### config.mk
export PLATFORM = ihp-sg13g2
export DESIGN_NAME = tone_alarm_generator
export DESIGN_NICKNAME = d
export VERILOG_FILES = /design/src/rtl/tone_pkg.sv /design/src/rtl/tone_tick_gen.sv /design/src/rtl/tone_alarm_generator.sv
export SDC_FILE = /design/constraint.sdc
export NUM_CORES = 1
export LEC_CHECK = 0
export ABC_AREA = 1
export BUFFER_PORTS_ARGS = -buffer_cell sg13g2_buf_4
export CAP_MARGIN = 0
export CORE_AREA = 18 18 135 185
export CTS_BUF_LIST = sg13g2_buf_16
export CTS_CLUSTER_SIZE = 7
export DETAILED_ROUTE_END_ITERATION = 7
export DIE_AREA = 0 0 153 203
export GPL_TIMING_DRIVEN = 0
export PLACE_DENSITY_LB_ADDON = 0.2
export SLEW_MARGIN = 20
export SYNTH_ARGS = -nofsm -noshare
export SYNTH_HDL_FRONTEND = slang
export SYNTH_SLANG_ARGS = --single-unit
### constraint.sdc
create_clock -name clk -period 3 [get_ports clk]
set_input_delay 0.15 -clock clk [delete_from_list [all_inputs] [get_ports clk]]
set_output_delay 0.15 -clock clk [all_outputs]
set_load 0.01 [all_outputs]
### src/rtl/tone_pkg.sv
`default_nettype none
// tone_pkg: shared types and constants for the tone/alarm generator. Rev 1.0
package tone_pkg;
  typedef enum logic [1:0] {SAW = 2'd0, SQUARE = 2'd1, TRIANGLE = 2'd2, MODE3 = 2'd3} mode_e;
  typedef enum logic [1:0] {IDLE = 2'd0, ON = 2'd1, OFF = 2'd2} state_e;
  localparam int VOL_W = 4;
endpackage
`default_nettype wire

### src/rtl/tone_tick_gen.sv
`default_nettype none
// tone_tick_gen: free-running prescaler, one-cycle tick every PRESCALE clk while run is high. Rev 1.0
module tone_tick_gen #(
  parameter int PRESCALE = 256
) (
  input  logic clk,
  input  logic reset,
  input  logic run,
  output logic tick
);
  localparam int CW = (PRESCALE > 1) ? $clog2(PRESCALE) : 1;

  logic [CW-1:0] count;

  assign tick = run && (count == CW'(PRESCALE - 1));

  always_ff @(posedge clk) begin
    if (reset || !run) begin
      count <= '0;
    end else if (tick) begin
      count <= '0;
    end else begin
      count <= count + CW'(1);
    end
  end
endmodule
`default_nettype wire

### src/rtl/tone_alarm_generator.sv
`default_nettype none
// tone_alarm_generator: tick-driven phase-accumulator tone with ON/OFF burst cadence into a unipolar DAC.
// Optional macro SIREN_EN turns mode 3 into a swept square siren (otherwise mode 3 is silent). Rev 1.0
module tone_alarm_generator
  import tone_pkg::*;
#(
  parameter int DAC_W     = 8,
  parameter int PHASE_W   = 16,
  parameter int PRESCALE  = 256,
  parameter int ON_TICKS  = 4096,
  parameter int OFF_TICKS = 4096,
  parameter int BURST_W   = 4
) (
  input  logic               clk,
  input  logic               reset,
  input  logic               start,
  input  logic               stop,
  input  logic [1:0]         mode,
  input  logic [PHASE_W-1:0] freq_word,
  input  logic [VOL_W-1:0]   volume,
  input  logic [BURST_W-1:0] burst_count,
  output logic [DAC_W-1:0]   DAC,
  output logic               busy,
  output logic               done
);
  localparam int MAX_TICKS = (ON_TICKS > OFF_TICKS) ? ON_TICKS : OFF_TICKS;
  localparam int CNT_W     = $clog2(MAX_TICKS + 1);

  state_e             state;
  logic [PHASE_W-1:0] phase;
  logic [PHASE_W-1:0] phase_inc;
  logic [CNT_W-1:0]   interval;
  logic [BURST_W-1:0] bursts;
  logic               tick;
  logic [DAC_W-1:0]   sample_now;
  logic [DAC_W-1:0]   sample_inc;

  tone_tick_gen #(.PRESCALE(PRESCALE)) u_tick (
    .clk   (clk),
    .reset (reset),
    .run   (busy),
    .tick  (tick)
  );

  function automatic logic [DAC_W-1:0] shape(input logic [PHASE_W-1:0] ph,
                                             input logic [1:0]         m,
                                             input logic [VOL_W-1:0]   vol);
    logic [DAC_W-1:0] p;
    logic [DAC_W-1:0] w;
    logic [DAC_W+4:0] prod;
    p = ph[PHASE_W-1 -: DAC_W];
    case (mode_e'(m))
      SAW:      w = p;
      SQUARE:   w = {DAC_W{p[DAC_W-1]}};
      TRIANGLE: w = p[DAC_W-1] ? ~{p[DAC_W-2:0], 1'b0} : {p[DAC_W-2:0], 1'b0};
`ifdef SIREN_EN
      default:  w = {DAC_W{p[DAC_W-1]}};
`else
      default:  w = '0;
`endif
    endcase
    prod = {5'b0, w} * ({{(DAC_W + 1){1'b0}}, vol} + (DAC_W + 5)'(1));
    return DAC_W'(prod >> 4);
  endfunction

`ifdef SIREN_EN
  logic [PHASE_W-1:0] sweep;
  logic [PHASE_W-1:0] sweep_shr;
  logic [PHASE_W-1:0] sweep_step;
  logic [PHASE_W:0]   sweep_sum;

  always_comb begin
    sweep_shr  = freq_word >> 6;
    sweep_step = (sweep_shr == '0) ? PHASE_W'(1) : sweep_shr;
    sweep_sum  = {1'b0, sweep} + {1'b0, sweep_step};
    phase_inc  = phase + freq_word + ((mode == MODE3) ? sweep : '0);
  end

  // Sweep restarts from zero every time the tone (re)enters ON.
  always_ff @(posedge clk) begin
    if (reset || stop || state != ON) begin
      sweep <= '0;
    end else if (tick) begin
      sweep <= (sweep_sum >= {1'b0, freq_word}) ? '0 : sweep_sum[PHASE_W-1:0];
    end
  end
`else
  assign phase_inc = phase + freq_word;
`endif

  // DAC is loaded with the sample of the phase that will hold after this edge.
  assign sample_now = shape(phase, mode, volume);
  assign sample_inc = shape(phase_inc, mode, volume);

  always_ff @(posedge clk) begin
    if (reset) begin
      state    <= IDLE;
      phase    <= '0;
      interval <= '0;
      bursts   <= '0;
      DAC      <= '0;
      busy     <= 1'b0;
      done     <= 1'b0;
    end else begin
      done <= 1'b0;
      if (stop) begin
        state    <= IDLE;
        phase    <= '0;
        interval <= '0;
        DAC      <= '0;
        busy     <= 1'b0;
      end else begin
        case (state)
          IDLE: begin
            DAC <= '0;
            if (start) begin
              state    <= ON;
              busy     <= 1'b1;
              bursts   <= burst_count;
              interval <= '0;
              phase    <= '0;
            end
          end
          ON: begin
            DAC <= sample_now;
            if (tick) begin
              phase <= phase_inc;
              DAC   <= sample_inc;
              if (bursts != '0 && interval == CNT_W'(ON_TICKS - 1)) begin
                state    <= OFF;
                interval <= '0;
                DAC      <= '0;
              end else begin
                interval <= interval + CNT_W'(1);
              end
            end
          end
          OFF: begin
            DAC <= '0;
            if (tick) begin
              if (interval == CNT_W'(OFF_TICKS - 1)) begin
                interval <= '0;
                bursts   <= bursts - BURST_W'(1);
                if (bursts == BURST_W'(1)) begin
                  state <= IDLE;
                  busy  <= 1'b0;
                  done  <= 1'b1;
                  phase <= '0;
                end else begin
                  state <= ON;
                  DAC   <= sample_now;
                end
              end else begin
                interval <= interval + CNT_W'(1);
              end
            end
          end
          default: begin
            state <= IDLE;
            busy  <= 1'b0;
            DAC   <= '0;
          end
        endcase
      end
    end
  end
endmodule
`default_nettype wire

### ihp-sg13g2_excerpts/config.mk
# From ihp-sg13g2/config.mk (excerpt)
# A value set with ?= is a default, which the design's own settings replace.
export DONT_USE_CELLS += \
sg13g2_lgcp_1 \
sg13g2_sighold \
sg13g2_slgcp_1 \
sg13g2_dfrbp_2
export IO_PLACER_V ?= Metal2
export IO_PLACER_H ?= Metal3
export MIN_ROUTING_LAYER    ?= Metal2
export MAX_ROUTING_LAYER    ?= Metal5
### ihp-sg13g2_excerpts/tech.lef
# From ihp-sg13g2/lef/sg13g2_tech.lef (excerpt)
LAYER Metal1
  TYPE ROUTING ;
  DIRECTION HORIZONTAL ;
  PITCH 0.42 ;
  WIDTH 0.16 ;
END Metal1
LAYER Metal2
  TYPE ROUTING ;
  DIRECTION VERTICAL ;
  PITCH 0.48 ;
  WIDTH 0.20 ;
END Metal2
LAYER Metal3
  TYPE ROUTING ;
  DIRECTION HORIZONTAL ;
  PITCH 0.42 ;
  WIDTH 0.20 ;
END Metal3
LAYER Metal4
  TYPE ROUTING ;
  DIRECTION VERTICAL ;
  PITCH 0.48 ;
  WIDTH 0.20 ;
END Metal4
LAYER Metal5
  TYPE ROUTING ;
  DIRECTION HORIZONTAL ;
  PITCH 0.42 ;
  WIDTH 0.20 ;
END Metal5
# From ihp-sg13g2/lef/sg13g2_stdcell.lef (excerpt)
SITE CoreSite
  CLASS CORE ;
  SIZE 0.48 BY 3.78 ;
END CoreSite
### ihp-sg13g2_excerpts/setRC.tcl
# From ihp-sg13g2/setRC.tcl (excerpt)
# kohm/um and pF/um, for estimates until the routed wires are extracted.
set_layer_rc -layer Metal2 -resistance 2.53519E-03 -capacitance 1.69121E-04
set_layer_rc -layer Metal3 -resistance 1.54329E-03 -capacitance 1.82832E-04
set_layer_rc -layer Metal4 -resistance 6.31424E-04 -capacitance 1.66454E-04
set_layer_rc -layer Metal5 -resistance 6.84051E-04 -capacitance 8.57431E-05
set_wire_rc -signal -resistance 2.07259E-03 -capacitance 1.73072E-04
set_wire_rc -clock -resistance 2.48603E-03 -capacitance 1.44812E-04
### ihp-sg13g2_excerpts/cells.lib
/* An excerpt, not the whole library; the values are those that the flow read. Cells: for some kinds
   of gate, the type with the most instances after synthesis (run 1). It also covers part of the
   worst setup path after layout (run 1). Delay tables are given for some arcs of that path, cut to
   the rows and columns near its slews and loads. Of an arc's conditions, only those that set its
   delay on the path are kept. Everything else is left out. */
/* ihp-sg13g2/lib/sg13g2_stdcell_typ_1p20V_25C.lib */
library (sg13g2_stdcell_typ_1p20V_25C) {
  delay_model : table_lookup;
  capacitive_load_unit (1,pf);
  leakage_power_unit : "1pW";
  time_unit : "1ns";
  voltage_unit : "1V";
  nom_temperature : 25;
  nom_voltage : 1.2;
  operating_conditions (sg13g2_stdcell_typ_1p20V_25C) {
    process : 1;
    temperature : 25;
    voltage : 1.2;
  }
  lu_table_template (TIMING_DELAY_7x7ds1) {
    variable_1 : input_net_transition;
    variable_2 : total_output_net_capacitance;
  }
  cell (sg13g2_a21oi_1) {
    area : 9.072;
    cell_leakage_power : 114.477;
    pin (Y) {
      direction : "output";
      function : "!((A1*A2)+B1)";
      timing () {
        related_pin : "A1";
        timing_sense : negative_unate;
        timing_type : combinational;
        cell_rise (TIMING_DELAY_7x7ds1) {
          index_1 ("0.0966, 0.174");
          index_2 ("0.001, 0.0234");
          values ( \
            "0.0726478, 0.211162", \
            "0.0867366, 0.238452" \
          );
        }
      }
    }
    pin (A1) {
      direction : "input";
      capacitance : 0.00301392;
    }
    pin (A2) {
      direction : "input";
      capacitance : 0.00304949;
    }
    pin (B1) {
      direction : "input";
      capacitance : 0.00287829;
    }
  }
  cell (sg13g2_buf_2) {
    area : 9.072;
    pin (X) {
      direction : "output";
      function : "A";
      timing () {
        related_pin : "A";
        timing_sense : positive_unate;
        timing_type : combinational;
        cell_rise (TIMING_DELAY_7x7ds1) {
          index_1 ("0.0186, 0.0966");
          index_2 ("0.001, 0.0468");
          values ( \
            "0.0560683, 0.126202", \
            "0.0935084, 0.164723" \
          );
        }
      }
    }
    pin (A) {
      direction : "input";
      capacitance : 0.00261926;
    }
  }
  cell (sg13g2_dfrbpq_2) {
    area : 50.8032;
    pin (Q) {
      direction : "output";
      function : "IQ";
      timing () {
        related_pin : "CLK";
        timing_sense : non_unate;
        timing_type : rising_edge;
        cell_rise (TIMING_DELAY_7x7ds1) {
          index_1 ("0.0186, 0.0966");
          index_2 ("0.001, 0.0468, 0.078");
          values ( \
            "0.167479, 0.239245, 0.282804", \
            "0.205028, 0.276785, 0.320311" \
          );
        }
      }
    }
    pin (CLK) {
      direction : "input";
      capacitance : 0.00277906;
    }
    pin (D) {
      direction : "input";
      capacitance : 0.00142328;
    }
    pin (RESET_B) {
      direction : "input";
      capacitance : 0.00513072;
    }
    ff (IQ,IQN) {
      clear : "RESET_B'";
      clocked_on : "CLK";
      next_state : "D";
    }
  }
  cell (sg13g2_inv_1) {
    area : 5.4432;
    cell_leakage_power : 63.0032;
    pin (Y) {
      direction : "output";
      function : "!(A)";
    }
    pin (A) {
      direction : "input";
      capacitance : 0.00286745;
    }
  }
  cell (sg13g2_nand2_1) {
    area : 7.2576;
    cell_leakage_power : 81.2456;
    pin (Y) {
      direction : "output";
      function : "!(A*B)";
    }
    pin (A) {
      direction : "input";
      capacitance : 0.00288593;
    }
    pin (B) {
      direction : "input";
      capacitance : 0.00297812;
    }
  }
  cell (sg13g2_nand3_1) {
    area : 9.072;
    pin (Y) {
      direction : "output";
      function : "!(A*B*C)";
      timing () {
        related_pin : "B";
        timing_sense : negative_unate;
        timing_type : combinational;
        cell_rise (TIMING_DELAY_7x7ds1) {
          index_1 ("0.0186, 0.0966");
          index_2 ("0.001, 0.0234");
          values ( \
            "0.0295372, 0.0930953", \
            "0.057047, 0.136423" \
          );
        }
      }
    }
    pin (A) {
      direction : "input";
      capacitance : 0.00287977;
    }
    pin (B) {
      direction : "input";
      capacitance : 0.00300949;
    }
    pin (C) {
      direction : "input";
      capacitance : 0.00297917;
    }
  }
  cell (sg13g2_nor2_1) {
    area : 7.2576;
    cell_leakage_power : 82.9235;
    pin (Y) {
      direction : "output";
      function : "!(A+B)";
    }
    pin (A) {
      direction : "input";
      capacitance : 0.00304068;
    }
    pin (B) {
      direction : "input";
      capacitance : 0.00291906;
    }
  }
  cell (sg13g2_o21ai_1) {
    area : 9.072;
    pin (Y) {
      direction : "output";
      function : "!((A1+A2)*B1)";
      timing () {
        related_pin : "B1";
        timing_sense : negative_unate;
        timing_type : combinational;
        when : "(!A1 * A2)";
        cell_rise (TIMING_DELAY_7x7ds1) {
          index_1 ("0.0186, 0.0966");
          index_2 ("0.001, 0.0234");
          values ( \
            "0.0262113, 0.103863", \
            "0.049992, 0.147256" \
          );
        }
      }
    }
    pin (A1) {
      direction : "input";
      capacitance : 0.00337155;
    }
    pin (A2) {
      direction : "input";
      capacitance : 0.0033406;
    }
    pin (B1) {
      direction : "input";
      capacitance : 0.00320963;
    }
  }
}
# The excerpt's cells in the synthesized netlist (run 1)
synth_cell_usage:
  columns: ["cell_type", "n", "total_area_um2"]
  rows:
  - ["nand2_1", 183, 1328.1]
  - ["inv_1", 128, 696.7]
  - ["nor2_1", 111, 805.6]
  - ["a21oi_1", 78, 707.6]
  - ["nand3_1", 75, 680.4]
  - ["o21ai_1", 41, 372.0]
  - ["other types (26)", 325, 5731.2]
  - ["total", 941, 10321.7]

# Cell delays on the worst setup path of the routed design (run 1)
# Extracted parasitics: loads include the wires, and delays are computed at the effective capacitance, not at the whole load.
layout_launch:
  path_type: "flip-flop to flip-flop"
  launch_clock_arrival_ns: 0.1704
layout_path_arcs:
  columns: ["cell_type", "pins", "edge_in_out", "input_wire_delay_ns", "in_slew_ns", "load_cap_pF", "cell_delay_ns"]
  rows:
  - ["dfrbpq_2", "CLK->Q", "rise->rise", 0.0000, 0.0292, 0.0288, 0.2159]
  - ["buf_8", "A->X", "rise->rise", 0.0005, 0.0697, 0.0181, 0.0873]
  - ["nand2_2", "A->Y", "rise->fall", 0.0005, 0.0246, 0.0103, 0.0502]
  - ["o21ai_1", "B1->Y", "fall->rise", 0.0001, 0.0424, 0.0043, 0.0458]
  - ["buf_2", "A->X", "rise->rise", 0.0000, 0.0849, 0.0153, 0.1100]
  - ["nand2_2", "A->Y", "rise->fall", 0.0004, 0.0435, 0.0122, 0.0605]
  - ["nand2_2", "A->Y", "fall->rise", 0.0002, 0.0573, 0.0117, 0.0479]
  - ["nand2_2", "A->Y", "rise->fall", 0.0001, 0.0481, 0.0083, 0.0530]
  - ["nand3_1", "A->Y", "fall->rise", 0.0001, 0.0498, 0.0129, 0.0729]
  - ["nand3_1", "A->Y", "rise->fall", 0.0003, 0.0847, 0.0112, 0.1320]
  - ["buf_2", "A->X", "fall->fall", 0.0001, 0.1190, 0.0162, 0.1250]
  - ["nand2_2", "A->Y", "fall->rise", 0.0004, 0.0394, 0.0124, 0.0434]
  - ["[20 not listed]", null, null, null, null, null, null]
  - ["nand3_1", "A->Y", "fall->rise", 0.0001, 0.1082, 0.0055, 0.0685]
  - ["buf_4", "A->X", "rise->rise", 0.0001, 0.0521, 0.0234, 0.1071]
  - ["nand3_1", "B->Y", "rise->fall", 0.0001, 0.0402, 0.0089, 0.1090]
  - ["nand3_1", "B->Y", "fall->rise", 0.0001, 0.0965, 0.0088, 0.0848]
  - ["nand3_1", "A->Y", "rise->fall", 0.0001, 0.0664, 0.0124, 0.1327]
  - ["buf_1", "A->X", "fall->fall", 0.0001, 0.1263, 0.0112, 0.1192]
  - ["a21oi_2", "A1->Y", "fall->rise", 0.0001, 0.0457, 0.0225, 0.1162]
  - ["nand3_1", "A->Y", "rise->fall", 0.0003, 0.1161, 0.0087, 0.1260]
  - ["nand3_1", "A->Y", "fall->rise", 0.0001, 0.1049, 0.0106, 0.0870]
  - ["buf_1", "A->X", "rise->rise", 0.0000, 0.0686, 0.0042, 0.0803]
  - ["nand3b_1", "C->Y", "rise->fall", 0.0000, 0.0284, 0.0036, 0.0792]
  - ["a21oi_1", "A1->Y", "fall->rise", 0.0000, 0.1041, 0.0020, 0.0800]
layout_path_end:
  arrival_time_ns: 4.0269
  t_required_ns: 3.0351
  slack_ns: -0.9918

==> reports/qor.txt, run 1 <==
Status = complete, but fails checks
Failing checks = negative setup slack
Final core occ = 74.08%
Metal3 wire length = 9623 um
Total global-route track usage = 15.41%
Combinational power share = 25.0%
Nets = 1354
Placement Cell Area = 11400 sq um
GRT overflow = 0
Area leader, netlist = dfrbpq_1
Setup CP Type = reg -> reg
Initial antenna violation count = 0
Commonest non-fill, non-tap cell in the layout = buf_1
Fin. max-slew vios = 0
Max-cap violation count = 0
Switch Pwr = 0.5739 mW
Buf+Inv Stages, Crit Path = 9
Startpoint types = register
Leakage Power = 400.1 nW
Maximum root-to-sink buffer count = 2
N_diodes = 0
Max_slew headroom = 83.12%
Post-synthesis sequential area ratio = 25.15%
# IOs = 40
Worst Skew = 0.008243 ns
TritonCTS buffer count = 9
Area growth, synth to finish = 36.07%
Worst skew pair latency = 0.17 ns
Metal4 Use GR = 8.901%
Synthesized area per cell = 10.97 sq um
Clk sink count = 53
Arrival @ worst endpoint = 4.03 ns
Setup_tns = -7.806 ns
Die X = 153 um
Gpl congestion = 0.4767
Dpl hpwl = 15280 um
Final critical-path required period = 3.992 ns
Initial DRC Count = 872
Synthesis-stage register bit count = 53
Pwr dens = 157.5 nW/um^2
Clock share of power = 30.8%
Number of nets with antenna violations after routing = 0
Final Non-Filler Cells = 1329
WL final = 31880 um
Sw frac = 25.94%
Worst Hold Class = in -> reg
Vias = 7976
Port Buf Inserts = 38
Fin. Hold Viols = 0
Metal2 WL = 15990 um
Slowest cell delay on critical path = 0.22 ns
Placed Cells = 1049
Metal3 Resource Use GR = 15.59%
Top Family by Delay on Critical Path = simple AND/OR/NAND/NOR gates
Hold_buf cts = 0
Die area = 31060 sq um
# setup viols final = 9
Crit-path max FO = 8
Commonest non-fill, non-tap cells in the layout = 271 x buf_1, 159 x nand2_1, 128 x inv_1
Seq pwr share = 44.2%
Fmax = 0.2505 GHz
P_int = 1.638 mW
Global-route wire length before repair = 53670 um
DRC = 0
Vias in the first global route = 8085
FP Rows = 43
Yosys cell types = 32
Max IR drop VDD = 0.003858 V
Initial DRT Pass Iterations = 5
Yosys warns = 1
Cells after Synth = 941
Synthesized cell area = 10320 sq um
Top-area cell type share of the netlist area = 25.15%
Core area = 18960 sq um
CTS H-tree depth = 3
Setup ws final = -0.9918 ns
Pins over their fanout limit = 0
Proportion of layout cells with a drive suffix above 1 = 15.35%
Slew at the pin with the worst max-slew slack = 0.4234 ns
Routed length per instance = 23.99 um
Die height = 203 um
Crit end category = register
Metal2 Use GR = 41.55%
Cell with the most instances on the worst path = nand2_2
Largest net degree at the start of global routing = 9
CTS tree = done
Clock-pin slew on the worst setup and hold paths = 0.03 ns
Fin area = 14050 sq um
N_taps = 0
Initial cell density of the core = 54.45%
Crit-path slowest cell = dfrbpq_2
Top post-synthesis cells by area = dfrbpq_1 25%, nand2_1 13%, nor2_1 7.8%
Req. time, crit path = 3.04 ns
Place WS = -0.8061 ns
Grt peak-use layer = Metal2
Fin crit share = 133.1%
RSZ-0062 raised after global routing = yes
Via density per instance = 6.002
Metal4 wire len = 6245 um
Root Driver = buf_16
flip-flops by register name, indices dropped and copies added, names as in the netlist:
| register | count |
|---|---|
| DAC | 8 |
| busy | 1 |
| u_tick.count | 8 |
| state | 2 |
| bursts | 4 |
| interval | 13 |
| phase | 16 |
| done | 1 |
final timing paths:
path | from | endpoint | slack (ns) | depth (start not counted)
hold reg to reg | u_tick.count[0] | u_tick.count[0] | 0.27 | 1
hold / removal | reset | u_tick.count[6] | 0.21 | 4
setup / recovery | phase[1] | DAC[4] | -0.99 | 43
setup reg to reg | phase[1] | DAC[4] | -0.99 | 43
area by class of cell:
cell class	count	area [sq um]
clock buffer	9	408.2
multi-input combinational	735	6938
inverter	132	738.5
tie	53	384.7
sequential	53	2600
buffer	19	203.2
timing repair buffer	321	2734
fill	870	4913
clock inverter	7	38.10
power groups by stage:
stage               Clock (mW)  Combinational [mW]  Sequential [mW]
CTS                      0.673               0.510            0.977
finish                   0.682               0.553            0.977
floorplan                    0               0.316            0.983
detailed placement           0               0.407            0.984
global placement             0               0.393            0.985
global route             0.717               0.607            0.978
kinds of logic after synthesis:
logic type                synth area share (%)
xor gates and xnor gates                 9.844
other                                  0.07031
DFF                                      25.15
AOI/OAI and AO/OA                        13.34
buffers and inverters                    9.141
and+or+nand+nor                          42.45
through the flow:
step | hold slack (ns) | total power, mW
after CTS | 0.1903 | 2.160
after global placement | 0.2650 | 1.378
after floorplan | 0.2456 | 1.299
final | 0.2104 | 2.212
after detailed placement | 0.2673 | 1.392
after global routing | 0.1894 | 2.301
Yosys cell counts (all sizes together):
cell    instances
or2            10
a21oi          84
a221oi          2
nor2          119
and3            1
nand3          75
xor2           30
nor4            3
inv           132
nor2b          18
dfrbpq         53
nand3b          8
tiehi           1
nand2         234
and2           12
a21o            4
a22oi          12
nand2b         13
nand4           6
o21ai          41
nor3           23
buf            20
xnor2          40
repair_timing:
action                                  4_1_cts  5_1_grt
endpoints found under the setup margin       16       24
pin swaps                                    66       39
cloned                                        0        0
setup buffers                               428       36
resized for setup                            33       44
layer usage:
metal	vias to the layer above	share of wire, %
Metal5	-	0.075
Metal4	10	20
Metal3	698	30
Metal2	3513	50
Metal1	3755	-
tightest hold or removal path, stage by stage:
cell and delay (ns):
buf_4 0.08, nor2_1 0.05, nand2_1 0.04, a21oi_1 0.03
(Power assumes the default switching activity.)
==> inputs of run 2 (changes only) <==
--- a/config.mk
+++ b/config.mk
@@ -6,7 +6,7 @@
 export NUM_CORES = 1
 export LEC_CHECK = 0
 export ABC_AREA = 1
-export BUFFER_PORTS_ARGS = -buffer_cell sg13g2_buf_4
+export BUFFER_PORTS_ARGS = -buffer_cell sg13g2_buf_1
 export CAP_MARGIN = 0
 export CORE_AREA = 18 18 135 185
 export CTS_BUF_LIST = sg13g2_buf_16
==> run 2 against run 1 <==
Effect of this change: the flow still finishes with violations (negative setup slack); core utilization down 3.8 points; cell count down 3.8%; clock power down 3%; maximum frequency about the same; clock-buffer cell count unchanged; flip-flop and latch count unchanged; sequential share of layout area up 0.99 points; critical path depth up 3; via count down 10%; critical path type unchanged; critical endpoint is now phase[9].
==> reports/qor.txt, run 2 (synthesis gave the netlist of run 1 again) <==
Slowest cell delay on critical path = 0.19 ns
Initial DRC Count = 416
Number of nets with antenna violations after routing = 0
Commonest non-fill, non-tap cells in the layout = 265 x buf_1, 163 x nand2_1, 132 x inv_1
Hold path endpoint = bursts[2]
Pins over their fanout limit = 0
Max_slew headroom = 83.69%
FP Rows = 43
# setup viols final = 11
Hold depth = 3
Vias = 7139
Worst R2R Path Depth = 46
Metal4 wire len = 3283 um
Die area = 31060 sq um
Port Buf Inserts = 38
Worst Skew = 0.004725 ns
Clk sink count = 53
Startpoint types = register
Clock-pin slew on the worst setup and hold paths = 0.02 ns
Proportion of layout cells with a drive suffix above 1 = 11.74%
Place WS = -0.8445 ns
GRT overflow = 0
Largest net degree at the start of global routing = 9
Global-route wire length before repair = 38290 um
Hold path startpoint = burst_count[2]
Max-cap violation count = 0
Gpl congestion = 0.4800
CTS tree = done
Metal3 wire length = 8275 um
Reg with most FFs = phase
N_taps = 0
Status = complete, but fails checks
Root Driver = buf_16
Total global-route track usage = 10.52%
Vias in the first global route = 6483
Worst Hold Class = in -> reg
RSZ-0062 raised after global routing = yes
Cell with the most instances on the worst path = buf_1
Setup ws final = -0.9902 ns
Final critical-path required period = 3.990 ns
Total power = 2.129 mW
Initial DRT Pass Iterations = 4
Leakage Power = 415.3 nW
Arrival @ worst endpoint = 4.03 ns
Area growth, synth to finish = 29.14%
TritonCTS buffer count = 9
DRC = 0
CTS H-tree depth = 3
Die height = 203 um
Crit end category = register
Die X = 153 um
Metal2 WL = 13650 um
Setup CP Type = reg -> reg
Dpl hpwl = 15290 um
Routed length per instance = 19.73 um
Via density per instance = 5.586
Worst skew pair latency = 0.17 ns
N_diodes = 0
Maximum root-to-sink buffer count = 2
Fin crit share = 133.0%
Initial cell density of the core = 54.45%
Req. time, crit path = 3.04 ns
Fin. max-slew vios = 0
Slew at the pin with the worst max-slew slack = 0.4089 ns
Hold_buf cts = 0
Crit-path slowest cell = dfrbpq_2
Crit-path max FO = 3
Pwr dens = 159.7 nW/um^2
Core area = 18960 sq um
# IOs = 40
Commonest non-fill, non-tap cell in the layout = buf_1
Largest regs = phase: 16 flops, interval: 13 flops
WL final = 25220 um
Nets = 1303
Failing checks = negative setup slack
Fin. Hold Viols = 0
Max reg flops = 16
Initial antenna violation count = 0
Max IR drop VDD = 0.005111 V
Critical R2R Launch = phase[0]
RR Endpoint = phase[9]
R2r setup slk = -0.99 ns
Fmax = 0.2506 GHz
run 2: cell types whose count changed in the layout (fill, tap and decap cells not counted), sizes merged:
cell	change
buf	-51
run 2: worst max-delay path, delay by kind of cell, from the launching register on:
kind	cells	cell delay (ns)
buffers and inverters	32	2.55
and+or+nand+nor	11	0.79
AOI/OAI and AO/OA	2	0.21
DFF	1	0.19
xor gates and xnor gates	1	0.15
run 2: routing by layer:
metal,global-route usage (%),vias up,share of wire [%]
Metal1,-,3648,-
Metal2,29.28,3084,54
Metal3,12.55,401,33
Metal4,2.664,6,13
Metal5,0,-,0.028
run 2: final cells by class:
| type | count | area, sq um |
|---|---|---|
| multi-input cells | 735 | 6922 |
| fillers | 988 | 5628 |
| flip-flops and latches | 53 | 2600 |
| repair buffers | 270 | 2050 |
| inverters | 132 | 731.2 |
| clock buffers | 9 | 408.2 |
| tie cells | 53 | 384.7 |
| plain buffers | 19 | 196.0 |
| clock inverters | 7 | 38.10 |
run 2: stage by stage:
step | std cells | hold slack (ns) | utilization, % | setup TNS [ns] | instance area, sq um
after floorplan | 993 | 0.2456 | - | -0.05792 | 10710
after global placement | 1031 | 0.2563 | 57.97 | -3.387 | 10990
after detailed placement | 1049 | 0.2577 | 58.66 | -5.567 | 11120
after CTS | 1247 | 0.1913 | 68.34 | -5.182 | 12960
after global routing | 1278 | 0.1963 | 70.31 | -10.19 | 13330
final | 1278 | 0.2097 | 70.31 | -7.955 | 13330
run 2: worst max-delay path by stage:
stage / from / to / cells after the start
after floorplan: phase[0] / DAC[6] / 41
after global placement: freq_word[0] / DAC[6] / 41
after detailed placement: freq_word[0] / DAC[6] / 42
after CTS: phase[0] / phase[6] / 54
after global routing: phase[0] / phase[9] / 46
final: phase[0] / phase[9] / 46
run 2: where the power goes:
group | total, mW | switching (mW) | internal [mW]
sequential | 0.977 | 0.00657 | 0.971
clock | 0.662 | 0.218 | 0.443
combinational | 0.490 | 0.297 | 0.193
total | 2.13 | 0.522 | 1.61
run 2: repair_timing:
action,4_1_cts,5_1_grt
setup endpoints to repair,16,23
pin swaps,21,60
cloned,0,0
gates resized for setup,14,44
setup buffers,183,122
==> inputs of run 3 (changes only) <==
==> constraint.sdc (replaced) <==
create_clock -name clk -period 3.3 [get_ports clk]
set_input_delay 0.165 -clock clk [delete_from_list [all_inputs] [get_ports clk]]
set_output_delay 0.165 -clock clk [all_outputs]
set_load 0.01 [all_outputs]
==> run 3 against run 2 <==
Effect of this change: the run still ends with negative setup slack unresolved; die area did not move; critical path type unchanged; wire length fell by 13%; highest routed layer unchanged; first-iteration DRC count fell by 20%; largest power group unchanged; register-to-register slack improved by 0.64 ns; setup slack improved by 0.64 ns; cell count fell by 4.6%.
==> reports/qor.txt, run 3 (synthesis gave the netlist of run 1 again) <==
Status = complete, but fails checks
Metal4 Use GR = 1.405%
Commonest non-fill, non-tap cell in the layout = buf_1
Crit end category = register
Failing checks = negative setup slack
TritonCTS buffer count = 9
Final Non-Filler Cells = 1219
Placement Cell Area = 11110 sq um
Vias in the first global route = 6367
Area growth, synth to finish = 25.68%
Gpl congestion = 0.4893
Placed Cells = 1049
Clock-pin slew on the worst setup and hold paths = 0.02 ns
CTS tree = done
Max IR drop VDD = 0.004068 V
P_int = 1.467 mW
CTS H-tree depth = 3
Hold_buf cts = 0
Fmax = 0.2740 GHz
Req. time, crit path = 3.33 ns
Fin area = 12970 sq um
Crit-path slowest cell = dfrbpq_2
Maximum root-to-sink buffer count = 2
WL final = 21900 um
Worst Skew = 0.006084 ns
Place WS = -0.5205 ns
N_taps = 0
Switch Pwr = 0.4584 mW
Number of nets with antenna violations after routing = 0
Metal2 Use GR = 25.81%
Metal3 Resource Use GR = 12.96%
# IOs = 40
Combinational power share = 23.5%
Seq pwr share = 46.1%
Max reg flops = 16
RSZ-0062 raised after global routing = yes
Crit-path max FO = 8
Via density per instance = 5.512
Setup ws final = -0.3494 ns
Final critical-path required period = 3.649 ns
Routed length per instance = 17.97 um
Initial antenna violation count = 0
Final core occ = 68.43%
Largest regs = phase: 16 flops, interval: 13 flops
Die height = 203 um
Nets = 1248
Root Driver = buf_16
Commonest non-fill, non-tap cells in the layout = 206 x buf_1, 160 x nand2_1, 127 x inv_1
Pins over their fanout limit = 0
Pwr dens = 148.4 nW/um^2
Clock share of power = 30.4%
Largest net degree at the start of global routing = 9
Initial DRC Count = 334
Port Buf Inserts = 38
Arrival @ worst endpoint = 3.68 ns
Grt peak-use layer = Metal2
Die area = 31060 sq um
DRC = 0
Slowest cell delay on critical path = 0.19 ns
Core area = 18960 sq um
Slew at the pin with the worst max-slew slack = 0.4212 ns
Cell with the most instances on the worst path = nand2_2
Clk sink count = 53
Dpl hpwl = 15460 um
Startpoint types = register
# setup viols final = 9
Max_slew headroom = 83.20%
Total power = 1.925 mW
N_diodes = 0
Worst Hold Class = in -> reg
Initial cell density of the core = 54.45%
Vias = 6719
Proportion of layout cells with a drive suffix above 1 = 13.29%
Leakage Power = 429.4 nW
Fin. max-slew vios = 0
Max-cap violation count = 0
Setup CP Type = reg -> reg
Fin. Hold Viols = 0
Global-route wire length before repair = 35910 um
Sw frac = 23.81%
Reg with most FFs = phase
Fin crit share = 110.6%
Worst skew pair latency = 0.17 ns
Initial DRT Pass Iterations = 4
Total global-route track usage = 9.605%
Die X = 153 um
GRT overflow = 0
FP Rows = 43
-- run 3: cell types whose count changed in the layout (fill, tap and decap cells not counted), sizes merged --
cell | before | now
buf | 298 | 243
inv | 139 | 135
-- run 3: worst paths after layout --
kind                   start              end  slack (ns)  cells after the start
max reg2reg         phase[0]           DAC[4]       -0.35                     41
min reg2reg  u_tick.count[0]  u_tick.count[0]        0.27                      1
max                 phase[0]           DAC[4]       -0.35                     41
min                    start             busy        0.24                      3
-- run 3: final cells by class --
class / count / area, sq um
fill: 1041 / 5986
tie: 53 / 384.7
clock buffer: 9 / 408.2
multi-input combinational: 735 / 6947
sequential: 53 / 2600
timing repair buffer: 214 / 1666
inverter: 132 / 733.0
buffer: 20 / 217.7
clock inverter: 3 / 16.33
-- run 3: metrics by stage --
step	setup TNS, ns	hold slack (ns)
3_3_place_gp	-1.241	0.2676
2_1_floorplan	0	0.2456
5_1_grt	-4.677	0.2540
3_5_place_dp	-3.017	0.2643
4_1_cts	-0.9141	0.2231
6_report	-2.126	0.2352
-- run 3: critical path: cells and delay by family (launching register included) --
kind / cells / cell delay (ns)
compound gates: 4 / 0.41
flops: 1 / 0.19
simple gates: 30 / 2.24
buf+inv: 7 / 0.68
-- run 3: what timing repair did --
item                       in CTS  in global routing
gates resized for setup        24                 47
pin swaps                      46                 62
setup endpoints to repair       8                 20
setup buffers                 139                 54
-- run 3: per-layer routing --
layer   wire [um]  vias up
Metal5         16        -
Metal4       1606        6
Metal3       8226      244
Metal2      12050     2935
Metal1          -     3534
-- run 3: power groups by stage --
| stage | clock network [mW] | logic (mW) | registers [mW] |
|---|---|---|---|
| after global routing | 0.613 | 0.498 | 0.888 |
| after floorplan | 0 | 0.284 | 0.893 |
| after CTS | 0.596 | 0.397 | 0.888 |
| after detailed placement | 0 | 0.357 | 0.895 |
| final | 0.585 | 0.452 | 0.888 |
| after global placement | 0 | 0.344 | 0.894 |
